## config.mk

```make
export PLATFORM = ihp-sg13g2
export DESIGN_NAME = alu
export DESIGN_NICKNAME = d
export VERILOG_FILES = /design/src/rtl/sail_core_defines_pkg.sv /design/src/rtl/alu_branch_cmp.sv /design/src/rtl/alu.sv
export SDC_FILE = /design/constraint.sdc
export NUM_CORES = 1
export LEC_CHECK = 0
export BUFFER_PORTS_ARGS = -buffer_cell sg13g2_buf_4
export CAP_MARGIN = 10
export CORE_ASPECT_RATIO = 0.6
export CORE_MARGIN = 17
export CORE_UTILIZATION = 39
export DETAILED_ROUTE_END_ITERATION = 10
export SETUP_SLACK_MARGIN = 0.15
export SYNTH_ARGS = -nofsm -noshare
export SYNTH_HDL_FRONTEND = slang
export SYNTH_SLANG_ARGS = --single-unit
```

## constraint.sdc

```tcl
create_clock -name clk -period 2.73 [get_ports clk]
set_input_delay 0.546 -clock clk [delete_from_list [all_inputs] [get_ports clk]]
set_output_delay 0.546 -clock clk [all_outputs]
set_load 0.005 [all_outputs]
```

## src/rtl/sail_core_defines_pkg.sv

```systemverilog
// Shared sail-core microarchitecture defines: ALUctl field encodings used by
// both the ALU-control decoder and the ALU.
package sail_core_defines_pkg;

  localparam int unsigned kSAIL_XLEN = 32;

  // ALUctl[3:0]: operation select
  localparam logic [3:0] kSAIL_MICROARCHITECTURE_ALUCTL_3to0_AND   = 4'b0000;
  localparam logic [3:0] kSAIL_MICROARCHITECTURE_ALUCTL_3to0_OR    = 4'b0001;
  localparam logic [3:0] kSAIL_MICROARCHITECTURE_ALUCTL_3to0_ADD   = 4'b0010;
  localparam logic [3:0] kSAIL_MICROARCHITECTURE_ALUCTL_3to0_SRL   = 4'b0011;
  localparam logic [3:0] kSAIL_MICROARCHITECTURE_ALUCTL_3to0_SRA   = 4'b0100;
  localparam logic [3:0] kSAIL_MICROARCHITECTURE_ALUCTL_3to0_XOR   = 4'b0101;
  localparam logic [3:0] kSAIL_MICROARCHITECTURE_ALUCTL_3to0_SUB   = 4'b0110;
  localparam logic [3:0] kSAIL_MICROARCHITECTURE_ALUCTL_3to0_SLT   = 4'b0111;
  localparam logic [3:0] kSAIL_MICROARCHITECTURE_ALUCTL_3to0_SLL   = 4'b1000;
  localparam logic [3:0] kSAIL_MICROARCHITECTURE_ALUCTL_3to0_CSRRW = 4'b1001;
  localparam logic [3:0] kSAIL_MICROARCHITECTURE_ALUCTL_3to0_CSRRS = 4'b1010;
  localparam logic [3:0] kSAIL_MICROARCHITECTURE_ALUCTL_3to0_CSRRC = 4'b1011;
  localparam logic [3:0] kSAIL_MICROARCHITECTURE_ALUCTL_3to0_SLTU  = 4'b1100;

  // ALUctl[6:4]: branch comparison select (000 and 111 mean "not a branch")
  localparam logic [2:0] kSAIL_MICROARCHITECTURE_ALUCTL_6to4_BEQ  = 3'b001;
  localparam logic [2:0] kSAIL_MICROARCHITECTURE_ALUCTL_6to4_BNE  = 3'b010;
  localparam logic [2:0] kSAIL_MICROARCHITECTURE_ALUCTL_6to4_BLT  = 3'b011;
  localparam logic [2:0] kSAIL_MICROARCHITECTURE_ALUCTL_6to4_BGE  = 3'b100;
  localparam logic [2:0] kSAIL_MICROARCHITECTURE_ALUCTL_6to4_BLTU = 3'b101;
  localparam logic [2:0] kSAIL_MICROARCHITECTURE_ALUCTL_6to4_BGEU = 3'b110;

endpackage

```

## src/rtl/alu_branch_cmp.sv

```systemverilog
// Combinational branch comparator: evaluates the condition selected by
// ALUctl[6:4] on operands A and B.
module alu_branch_cmp
  import sail_core_defines_pkg::*;
(
  input  logic [kSAIL_XLEN-1:0] a,
  input  logic [kSAIL_XLEN-1:0] b,
  input  logic [2:0]            br_sel,
  output logic                  taken
);

  logic eq;
  logic lt_s;
  logic lt_u;

  assign eq   = (a == b);
  assign lt_s = ($signed(a) < $signed(b));
  assign lt_u = (a < b);

  always_comb begin
    // NOTE: default assigned first so every path drives taken; no latch is inferred.
    taken = 1'b0;
    case (br_sel)
      kSAIL_MICROARCHITECTURE_ALUCTL_6to4_BEQ:  taken = eq;
      kSAIL_MICROARCHITECTURE_ALUCTL_6to4_BNE:  taken = ~eq;
      kSAIL_MICROARCHITECTURE_ALUCTL_6to4_BLT:  taken = lt_s;
      kSAIL_MICROARCHITECTURE_ALUCTL_6to4_BGE:  taken = ~lt_s;
      kSAIL_MICROARCHITECTURE_ALUCTL_6to4_BLTU: taken = lt_u;
      kSAIL_MICROARCHITECTURE_ALUCTL_6to4_BGEU: taken = ~lt_u;
      default:                                  taken = 1'b0;
    endcase
  end

endmodule

```

## src/rtl/alu.sv

```systemverilog
// Registered 32-bit RV32I ALU with branch-taken flag, one-cycle latency.
// Define SAIL_ALU_CSR_OPS_EN to enable the CSRRW/CSRRS/CSRRC operation codes.
module alu
  import sail_core_defines_pkg::*;
(
  input  logic                  clk,
  input  logic                  rst_n,
  input  logic [6:0]            ALUctl,
  input  logic [kSAIL_XLEN-1:0] A,
  input  logic [kSAIL_XLEN-1:0] B,
  output logic [kSAIL_XLEN-1:0] ALUOut,
  output logic                  Branch_Enable
);

  logic [kSAIL_XLEN-1:0] alu_out_d, alu_out_q;
  logic                  branch_en_d, branch_en_q;
  logic [4:0]            shamt;

  assign shamt = B[4:0];

  alu_branch_cmp u_branch_cmp (
    .a      (A),
    .b      (B),
    .br_sel (ALUctl[6:4]),
    .taken  (branch_en_d)
  );

  always_comb begin
    alu_out_d = '0;
    case (ALUctl[3:0])
      kSAIL_MICROARCHITECTURE_ALUCTL_3to0_AND:  alu_out_d = A & B;
      kSAIL_MICROARCHITECTURE_ALUCTL_3to0_OR:   alu_out_d = A | B;
      kSAIL_MICROARCHITECTURE_ALUCTL_3to0_ADD:  alu_out_d = A + B;
      kSAIL_MICROARCHITECTURE_ALUCTL_3to0_SRL:  alu_out_d = A >> shamt;
      kSAIL_MICROARCHITECTURE_ALUCTL_3to0_SRA:  alu_out_d = kSAIL_XLEN'($signed(A) >>> shamt);
      kSAIL_MICROARCHITECTURE_ALUCTL_3to0_XOR:  alu_out_d = A ^ B;
      kSAIL_MICROARCHITECTURE_ALUCTL_3to0_SUB:  alu_out_d = A - B;
      kSAIL_MICROARCHITECTURE_ALUCTL_3to0_SLT:  alu_out_d = {31'b0, $signed(A) < $signed(B)};
      kSAIL_MICROARCHITECTURE_ALUCTL_3to0_SLL:  alu_out_d = A << shamt;
      kSAIL_MICROARCHITECTURE_ALUCTL_3to0_SLTU: alu_out_d = {31'b0, A < B};
`ifdef SAIL_ALU_CSR_OPS_EN
      kSAIL_MICROARCHITECTURE_ALUCTL_3to0_CSRRW: alu_out_d = A;
      kSAIL_MICROARCHITECTURE_ALUCTL_3to0_CSRRS: alu_out_d = A | B;
      kSAIL_MICROARCHITECTURE_ALUCTL_3to0_CSRRC: alu_out_d = ~A & B;
`endif
      default:                                  alu_out_d = '0;
    endcase
  end

  // NOTE: only these two output flops are reset; the async clear discards any in-flight result.
  always_ff @(posedge clk or negedge rst_n) begin
    if (!rst_n) begin
      alu_out_q   <= '0;
      branch_en_q <= 1'b0;
    end else begin
      // NOTE: non-blocking so every flop samples pre-edge values.
      alu_out_q   <= alu_out_d;
      branch_en_q <= branch_en_d;
    end
  end

  assign ALUOut        = alu_out_q;
  assign Branch_Enable = branch_en_q;

endmodule

```

==> After elaboration in Yosys (flattened, before gate mapping) <==
Cells that the tools add are included.
{ "totals": {"register_bits": 33, "in_bits": 73, "output_inout_bits": 33, "elab_cells": 34} }
{ "classes": {"add_sub_neg": 2, "order_cmp": 2, "eq_ne": 16, "n_shift": 3, "n_mux": 2, "bitwise_logic": 6, "n_reduce_logical": 1} }
{ "op_table": {"columns": ["cell", "count"], "rows": [
  ["32-bit one-hot mux with 10 select lines", 1],
  ["32-bit less-than comparator", 2],
  ["32-bit adder", 1],
  ["32-bit bitwise AND", 1],
  ["32-bit == test", 1],
  ["32-bit bitwise OR", 1],
  ["32-bit by 5-bit left shift with 32-bit output", 1],
  ["32-bit by 5-bit right shift with 32-bit output", 1],
  ["32-bit by 5-bit >>> shifter with 32-bit output", 1],
  ["32-bit subtractor", 1],
  ["32-bit XOR", 1],
  ["4-bit by 3-bit == test with 1-bit output, second input constant", 4],
  ["3-bit == test, second input constant", 3],
  ["4-bit by 2-bit == test with 1-bit output, second input constant", 2],
  ["4-bit == test, second input constant", 2],
  ["3-bit by 2-bit == test with 1-bit output, second input constant", 2],
  ["1-bit one-hot mux with 6 select lines", 1],
  ["4-bit by 1-bit == test with 1-bit output, second input constant", 1],
  ["4-bit logical NOT", 1],
  ["3-bit by 1-bit == test with 1-bit output, second input constant", 1],
  ["1-bit inverter", 3]
]} }

==> Logic depth before layout (Yosys ltp) <==
Gate-level depths: netlist of the first run.
{ "logic_depth": {"word_depth": 3, "ltp_mapped": 17, "depth_no_buf": 11} }

==> Hierarchy <==
A second synthesis of the first run with hierarchy kept.
{ "hier_totals": {"hier_cells": 1676, "area_unflattened_um2": 17734.0} }
{ "by_module_without_submodules": {"columns": ["module", "n_inst", "cells_per_inst", "area_each_um2", "seq_area_each_um2"], "rows": [
  ["alu", 1, 1453, 15562.3, 1616.6],
  ["alu_branch_cmp", 1, 223, 2171.7, 0.0]
]} }

==> Worst setup path after synthesis of the first run <==
OpenSTA, ideal clock, no wires.
{ "synth_path": {"path_kind": "input port to flip-flop", "start": "in B[8]", "end": "reg alu_out_q[31] (netlist: ALUOut[31])", "setup_time_ns": 0.124, "t_arrival_ns": 2.275, "required_ns": 2.606, "path_slack_ns": 0.331, "stages": 17, "path_buffers": 6, "cell_sequence": "buf_16 > xor2_1 > and4_1 > buf_8 > nor2b_2 > a221oi_1 > buf_4 > a221oi_1 > o21ai_1 > buf_4 > and2_1 > buf_4 > o21ai_1 > nand3_1 > buf_4 > and4_1 > or4_1"} }
{ "synth_between": {"elab_chain_len": 2, "elab_cells_between_ends": 3, "classes_between": "add/sub: 2; mux: 1"} }
{ "synth_rtl": {"columns": ["element", "line", "rtl"], "rows": [
  ["start: declaration", "alu.sv:10", "input logic [kSAIL_XLEN-1:0] B,"],
  ["32-bit subtractor or 32-bit adder (tied branches)", "alu.sv:37, alu.sv:33", null],
  ["32-bit one-hot mux with 10 select lines (*)", "alu.sv:30", "case (ALUctl[3:0])"],
  ["net alu_out_d[31]", "alu.sv:15", "logic [kSAIL_XLEN-1:0] alu_out_d, alu_out_q;"],
  ["end signal: assignment", "alu.sv:57", "alu_out_q <= alu_out_d;"],
  ["end: declaration", "alu.sv:15", null]
]} }
Mark *: on every way through the listed nets, which the timed path passes. The rest lies on a longest branch.

==> Worst setup path in the final report of the first run <==
{ "layout_path": {"start": "in A[16]", "end": "reg alu_out_q[31] (netlist: ALUOut[31])"} }
{ "layout_between": {"elab_chain_len": 2, "elab_cells_between_ends": 6, "classes_between": "add/sub: 2; shift: 3; mux: 1"} }
{ "layout_rtl": {"columns": ["element", "line", "rtl"], "rows": [
  ["start: declaration", "alu.sv:9", "input logic [kSAIL_XLEN-1:0] A,"],
  ["32-bit subtractor, or another cell as far along", "alu.sv:37", "kSAIL_MICROARCHITECTURE_ALUCTL_3to0_SUB: alu_out_d = A - B;"],
  ["32-bit one-hot mux with 10 select lines (*)", "alu.sv:30", null],
  ["net alu_out_d[31]", "alu.sv:15", null]
]} }
Marked as above.

==> flow_summary.ini, run 1 <==
[cts]
ctsHoldBuffers = 0
cts_made_buffers = 9
cts.sinks = 33
cts_root_buffer = buf_8
htreeDepth = 3
clkTransAtPathRegs_ns = 0.03
clock_path_buffers = 2
tritoncts = built

[route]
dr_total_vias = 12130
drt_iter0_drc = 1013
routed_wl_mm = 57.67
drt_pre_antenna_iters = 5
ant_nets = 0
viasPerCell = 7.089
routedWlPerCell_um = 33.71
drc_errors = 0

[timing]
drv_fanout = 0
report.final.slew_viol_count = 0
finalCriticalPeriod_ns = 2.523
finalCritPeriodShare_pct = 92.40
fin_ws_ns = 0.2074
holdWs_ns = 0.5452
final.setup.tns_ns = 0
tightestPinTransition_ns = 0.5079
timing.fmax_ghz = 0.3964
finalHoldViolations = 0
relSlewSlack_pct = 79.74
setup_viol = 0
rsz0062_at_grt = false

[die]
ios = 106
nWellTaps = 0
die_height_um = 196.3
core_um2 = 42830
die_w_um = 304.5
initial_core_util_pct = 39.97
die_area_um2 = 59760
num_rows = 42

[yosys]
syn_area_per_cell_um2 = 11.08
yosysUniqueCellTypes = 40
synth_nets = 1618
syn-cell-area_um2 = 17120
synth_seq_cells = 33
yosysWarnings = 1
ys_seq_area_share_pct = 9.445
synth_cells = 1545

[placement]
place.gp.congestion = 0.6529
dpl_worst_slack_ns = 0.02790
dp_hpwl_mm = 49.18
port_buffers = 105

[worst_setup_path]
cp-start-kind = primary input
worst_ep_arrival_time_ns = 2.58
worstPathMaxFanout = 5
critPathRequiredTime_ns = 2.79
crit_type = in -> reg
end_kind = flip-flop

[grt]
grt_max_degree = 9
grt_pass1_vias = 12040
grt_pass1_wl_mm = 85.14
grt_overflow = 0
antenna_found_initial = 0
track_usage_pct = 12.26

[layout]
utilization_pct = 43.70
fin_nets = 1779
layout-drive-gt1-share_pct = 9.059
antennaDiodeCount = 0
area_growth_pct = 9.338

[pwr]
p_leak_uw = 1.581
total_power_uw = 2494
powerDensity_nw_per_um2 = 133.2
irDropWorstVdd_mv = 4.402

[hold_path]
hold_class = in -> reg

[run_status]
status = completed

[flow_run]
drv_cap = 0
cell usage after synthesis (all sizes together):
cell type    n  area share, %
dfrbpq      33            9.4
and3        12           0.89
or3          7           0.53
and2        36            1.9
a21o        38            2.8
mux4         5            1.1
and4         5           0.42
xor2        33            2.8
nand3       58            3.1
nand4       11           0.70
nor2b       24            1.3
nand2b      46            2.4
xnor2       40            3.4
a221oi      52            4.4
nand2      130            5.6
or4          6           0.51
nor4        18            1.3
o21ai      171            9.1
or2         26            1.4
inv         60            1.9
mux2       110             12
nor2       194            8.2
a22oi       55            3.5
a21oi      138            7.5
nor3        40            2.2
nand3b       4           0.30
buf        193             12
worst paths after layout:
check                          start                       to  slack [ns]  cells after the start
worst max-delay path           A[16]     ALUOut[31]$_DFF_PN0_        0.21                     13
min in group asynchronous      rst_n     ALUOut[13]$_DFF_PN0_        0.57                      1
worst min-delay path       ALUctl[4]  Branch_Enable$_DFF_PN0_        0.55                      3
max in group asynchronous      rst_n     ALUOut[23]$_DFF_PN0_        1.57                      3
per-stage QoR:
step	std cells	area, um2
final	1711	18720
after global routing	1711	18720
after CTS	1705	18640
after detailed placement	1689	18390
after global placement	1689	18390
after floorplan	1545	17120
worst max-delay path, stage by stage:
cell	delay (ns)
buf_4	0.07
nor2b_1	0.08
o21ai_1	0.14
nand3_1	0.11
a221oi_1	0.29
and3_1	0.26
nand4_1	0.25
a22oi_1	0.18
or3_1	0.16
a221oi_1	0.09
buf_2	0.12
and4_1	0.09
or4_1	0.17
power by group:
part / switching, uW / internal [uW]
combinational: 782 / 550
clock: 170 / 250
sequential: 11.7 / 728
metal layers:
metal	routed length [um]	global-route usage, %	vias up
Metal5	1819	0.9225	-
Metal4	3487	0.7180	105
Metal3	29870	23.47	656
Metal2	22500	23.78	5652
Metal1	-	-	5717
final cells by class:
cell class                      count  area [um2]
Timing Repair Buffer              343        3326
Sequential cell                    33        1617
Fill cell                        2829       24110
Clock buffer                        9       212.3
Inverter                           60       328.4
Multi-Input combinational cell   1259       13200
Clock inverter                      7       38.10
state kept, by name, summed over array words and instances, names as in the netlist:
signal	count
ALUOut	32
Branch_Enable	1
cell families (layout without fill, tap and decap cells):
group                  after synthesis  in the layout  synth area share [%]
AO/OA/AOI/OAI                      454            454                 27.28
XOR/XNOR                            73             73                 6.190
buffers and inverters              253            419                 13.56
flip-flops                          33             33                 9.445
multiplexers                       115            115                 12.77
AND/OR/NAND/NOR                    617            617                 30.75
timing repair:
item / in CTS / in global routing
setup buffers: 0 / 6
hold endpoints to repair: 0 / 0
gates resized for setup: 0 / 5
endpoints found under the setup margin: 0 / 8
cells in the final DEF, fill, tap and decap left out, types with 2 or more instances in the layout:
cell type	Yosys	final
and4_1	5	5
o21ai_1	171	171
and3_1	12	12
nand2b_1	46	46
and2_1	36	36
xnor2_1	40	40
nor2_1	193	193
or2_1	25	25
nor2b_1	23	23
buf_2	27	16
nand2_2	3	4
mux4_1	5	5
a21oi_1	132	132
nand3_1	58	58
a21o_1	38	38
a21oi_2	6	6
buf_4	14	109
nor4_2	2	3
a221oi_1	52	52
mux2_1	110	110
xor2_1	33	33
nand4_1	11	11
buf_8	20	10
or4_1	6	6
nor3_2	2	2
buf_1	129	217
nand2_1	127	126
nand3b_1	4	4
nor3_1	38	38
inv_1	59	66
nor4_1	16	15
a22oi_1	55	55
or3_1	6	6
dfrbpq_1	33	33
No activity file was read; power rests on OpenSTA's default activity.
==> run 2: changes to the inputs <==
Settings changed: GPL_TIMING_DRIVEN set to 0.
Clock period 2.73 ns to 2.88 ns, I/O delays scaled along.
==> run 2 against run 1 <==
Cell count up 2.6%. Die area unchanged. Combinational power is essentially flat. Critical endpoint is now ALUOut[14]$_DFF_PN0_. Largest power group unchanged.
==> flow_summary.ini, run 2 (synthesized netlist as in run 1, its figures left out) <==
[pwr]
irDropWorstVdd_mv = 5.006
powerDensity_nw_per_um2 = 127.4
p_leak_uw = 1.548
total_power_uw = 2460

[layout]
final_cell_mix = buf_1 (240), nor2_1 (190), o21ai_1 (171)
area_growth_pct = 12.84
final_common_cell = buf_1
final_cells = 1756
antennaDiodeCount = 0
largest_reg_flops = 32
fill_cells = 2812
layout-drive-gt1-share_pct = 10.54
fin_nets = 1824

[flow_run]
drv_cap = 0

[die]
die_w_um = 304.5
initial_core_util_pct = 39.97
die_height_um = 196.3
die_area_um2 = 59760
nWellTaps = 0
num_rows = 42
core_um2 = 42830
ios = 106

[cts]
cts.sinks = 33
htreeDepth = 3
clock_path_buffers = 2
clkTransAtPathRegs_ns = 0.03
cts_made_buffers = 9
cts_root_buffer = buf_8
tritoncts = built
ctsHoldBuffers = 0

[hold_path]
hold_class = in -> reg
min_to = Branch_Enable$_DFF_PN0_
hold_start = ALUctl[4]
hold_path_depth = 3

[route]
viasPerCell = 7.333
top_layer = Metal5
ant_nets = 0
drt_iter0_drc = 1322
wl_metal4_mm = 4.923
routedWlPerCell_um = 38.14
dr_total_vias = 12880
routed_wl_mm = 66.97
drt_pre_antenna_iters = 5
drc_errors = 0
metal3_length_mm = 34.26
wl_metal2_mm = 24.72

[worst_setup_path]
worstSetupStartpoint = B[0]
worstPathMaxFanout = 8
crit_type = in -> reg
worst_ep_arrival_time_ns = 2.79
cp-start-kind = primary input
critPathRequiredTime_ns = 2.94
end_kind = flip-flop

[grt]
grt_pass1_vias = 12470
grt_pass1_wl_mm = 95.26
antenna_found_initial = 0
grt_overflow = 0
track_usage_pct = 14.17
grt_max_degree = 9

[timing]
report.final.slew_viol_count = 0
tightestPinTransition_ns = 0.5171
fin_ws_ns = 0.1469
drv_fanout = 0
timing.fmax_ghz = 0.3659
finalHoldViolations = 0
finalCriticalPeriod_ns = 2.733
finalCritPeriodShare_pct = 94.90
relSlewSlack_pct = 79.38
final.setup.tns_ns = 0
setup_viol = 0
rsz0062_at_grt = false

[run_status]
status = completed

[placement]
port_buffers = 44
place.gp.congestion = 0.7101
dp_hpwl_mm = 56.85
post-place-cells = 1706
dpl_worst_slack_ns = -0.3213
run 2: worst max-delay path by stage:
stage                     slack (ns)              endpoint  depth (start not counted)
after floorplan                 0.45  ALUOut[31]$_DFF_PN0_                         17
after global placement         -0.02  ALUOut[31]$_DFF_PN0_                         17
after detailed placement       -0.32  ALUOut[30]$_DFF_PN0_                         17
after CTS                        0.1  ALUOut[30]$_DFF_PN0_                         17
after global routing            0.12  ALUOut[31]$_DFF_PN0_                         17
final                           0.15  ALUOut[14]$_DFF_PN0_                         14
run 2: cell type report:
| type | instances | area, um2 | share of cell area (%) |
|---|---|---|---|
| clock buffer | 9 | 212.3 | 1.099 |
| clock inverter | 7 | 38.10 | 0.1973 |
| multi-input combinational | 1259 | 13240 | 68.56 |
| timing repair buffer | 195 | 1880 | 9.731 |
| buffer | 193 | 1996 | 10.33 |
| sequential | 33 | 1617 | 8.369 |
| inverter | 60 | 330.2 | 1.710 |
run 2: per-stage QoR:
stage | cell area (um2) | hold slack (ns) | utilization (%)
global route | 19320 | 0.5593 | 45.10
CTS | 19010 | 0.5550 | 44.38
detailed placement | 18610 | 0.7605 | 43.45
global placement | 17760 | 0.7635 | 41.46
finish | 19320 | 0.5727 | 45.10
floorplan | 17120 | 0.6730 | -
run 2: layer usage:
metal / GRT usage, % / vias up
Metal3: 27.05 / 892
Metal1: - / 5820
Metal2: 26.55 / 6005
Metal4: 0.9263 / 159
Metal5: 1.817 / -
run 2: repair_timing:
action / 4_1_cts / 5_1_grt
setup buffers: 12 / 22
pin swaps: 9 / 24
setup endpoints to repair: 22 / 27
gates resized for setup: 14 / 40
hold endpoints to repair: 0 / 0
gates cloned: 0 / 0
run 2: worst max-delay path: stages:
cell,delay [ns]
buf_8,0.06
buf_8,0.08
buf_1,0.14
buf_1,0.17
buf_1,0.13
buf_1,0.24
o21ai_1,0.13
a21oi_1,0.20
a21oi_1,0.28
mux2_1,0.21
a22oi_1,0.18
nand3_1,0.20
a21oi_1,0.12
o21ai_1,0.06
run 2: power breakdown:
group / total (uW) / switching (uW) / internal (uW)
registers: 701 / 10.9 / 690
clock network: 395 / 158 / 236
logic: 1360 / 805 / 558
==> run 3: changes to the inputs <==
Settings changed: CORE_UTILIZATION 39 to 64, PLACE_DENSITY set to 0.84, SLEW_MARGIN set to 15.
==> run 3 against run 2 <==
Total power increased by 0.69%. Clock-buffer cell count unchanged. Utilization increased by 29 points. Cell area increased by 0.54%. Critical path depth decreased by 1. Global-route usage increased by 6.4 points. Die area decreased by 34%. Cell count increased by 0.91%. Via count increased by 5.6%. Highest routed layer unchanged. First-iteration DRC count increased by 29%. Sequential share of layout area about the same. Critical path type unchanged. Maximum frequency decreased by 0.33%.
==> flow_summary.ini, run 3 (synthesized netlist as in run 1, its figures left out) <==
[timing]
finalCritPeriodShare_pct = 95.21
tightestPinTransition_ns = 0.5360
finalHoldViolations = 0
final.setup.tns_ns = 0
relSlewSlack_pct = 78.62
finalCriticalPeriod_ns = 2.742
report.final.slew_viol_count = 0
timing.fmax_ghz = 0.3647
drv_fanout = 0
fin_ws_ns = 0.1378
setup_viol = 0
rsz0062_at_grt = true

[worst_setup_path]
worst_ep_arrival_time_ns = 2.78
crit_slowest_cell = buf_1
path_cells = buf_2, buf_2, buf_1, buf_1, buf_1, buf_1, buf_1, buf_1, nor2_1, a22oi_1, nand2_1, a221oi_1, o21ai_1
end_kind = flip-flop
critPathMostFrequentCell = buf_1
critPathRequiredTime_ns = 2.92
worstSetupStartpoint = B[2]
worstPathMaxFanout = 8
cp-start-kind = primary input
slowest_delay_ns = 0.25
crit_type = in -> reg

[layout]
largest_reg_flops = 32
fill_cells = 1334
final_common_cell = buf_1
antennaDiodeCount = 0
area_growth_pct = 13.45
fin_nets = 1840
utilization_pct = 73.89
final_cell_mix = buf_1 (259), nor2_1 (193), o21ai_1 (171)
layout-drive-gt1-share_pct = 10.21

[hold_path]
min_to = Branch_Enable$_DFF_PN0_
hold_class = in -> reg
hold_path_depth = 3
hold_start = ALUctl[4]

[die]
core_um2 = 26290
die_w_um = 245.1
initial_core_util_pct = 65.13
num_rows = 33
ios = 106
nWellTaps = 0
die_area_um2 = 39390
die_height_um = 160.7

[cts]
tritoncts = built
cts_made_buffers = 9
ctsHoldBuffers = 0
clock_path_buffers = 2
clkTransAtPathRegs_ns = 0.04
htreeDepth = 3
cts.sinks = 33
cts_root_buffer = buf_8

[route]
routed_wl_mm = 64.27
ant_nets = 0
dr_total_vias = 13590
wl_metal4_mm = 8.555
top_layer = Metal5
routedWlPerCell_um = 36.27
metal3_length_mm = 29.14
drt_iter0_drc = 1707
drt_pre_antenna_iters = 5
drc_errors = 0
viasPerCell = 7.671
wl_metal2_mm = 21.27

[grt]
track_usage_pct = 20.62
grt_pass1_wl_mm = 91.94
antenna_found_initial = 0
grt_overflow = 0
grt_max_degree = 9
grt_pass1_vias = 12610

[pwr]
netSwitchingFraction_pct = 39.90
switchingPower_uw = 988.3
total_power_uw = 2477
power_frac_seq_pct = 28.3
irDropWorstVdd_mv = 2.631
intPower_uw = 1488
combPwrFrac_pct = 55.1
p_leak_uw = 0.5470
powerDensity_nw_per_um2 = 127.6
power.clock.fraction_pct = 16.6

[placement]
dp_hpwl_mm = 53.63
dpl_worst_slack_ns = -0.2231
place.gp.congestion = 0.7794
port_buffers = 44

[run_status]
status = completed

[flow_run]
drv_cap = 0
run 3: area by class of cell:
cell class | count | area (um2) | area share [%]
clock buffer | 9 | 212.3 | 1.093
timing repair buffer | 211 | 1983 | 10.21
clock inverter | 7 | 38.10 | 0.1962
buffer | 193 | 2001 | 10.30
inverter | 60 | 330.2 | 1.700
multi-input combinational | 1259 | 13240 | 68.17
sequential | 33 | 1617 | 8.324
run 3: layer usage:
metal / global-route usage [%] / vias to the layer above
Metal1: - / 5847
Metal4: 2.621 / 301
Metal5: 4.196 / -
Metal2: 40.03 / 5946
Metal3: 35.74 / 1499
run 3: per-stage QoR:
step                      std cells  hold WS (ns)  instance area (um2)
final                          1772        0.6032                19420
after global routing           1772        0.5933                19420
after CTS                      1736        0.5928                18990
after detailed placement       1707        0.7933                18610
after global placement         1589        0.7669                17760
after floorplan                1545        0.6730                17120
run 3: power groups by stage:
stage | Combinational (uW) | Clock, uW | Sequential, uW
3_5_place_dp | 1250 | 0 | 706
6_report | 1370 | 411 | 701
5_1_grt | 1410 | 433 | 704
2_1_floorplan | 826 | 0 | 707
4_1_cts | 1260 | 411 | 701
3_3_place_gp | 1170 | 0 | 705
run 3: how the worst max path moves through the flow:
stage / end / slack, ns / depth (start not counted)
3_3_place_gp: ALUOut[30]$_DFF_PN0_ / -0.04 / 14
6_report: ALUOut[20]$_DFF_PN0_ / 0.14 / 13
2_1_floorplan: ALUOut[31]$_DFF_PN0_ / 0.45 / 17
4_1_cts: ALUOut[30]$_DFF_PN0_ / 0.11 / 18
3_5_place_dp: ALUOut[30]$_DFF_PN0_ / -0.22 / 15
5_1_grt: ALUOut[10]$_DFF_PN0_ / 0.07 / 25
run 3: worst max-delay path: cells and delay by family:
family                 cells  cell delay (ns)
AOI/OAI and AO/OA          3             0.50
buffers and inverters      8             1.50
and+or+nand+nor            2             0.19
run 3: timing repair:
item / CTS / global route
gates resized for setup: 7 / 46
setup buffers: 13 / 36
pin swaps: 10 / 24
endpoints found under the setup margin: 22 / 29
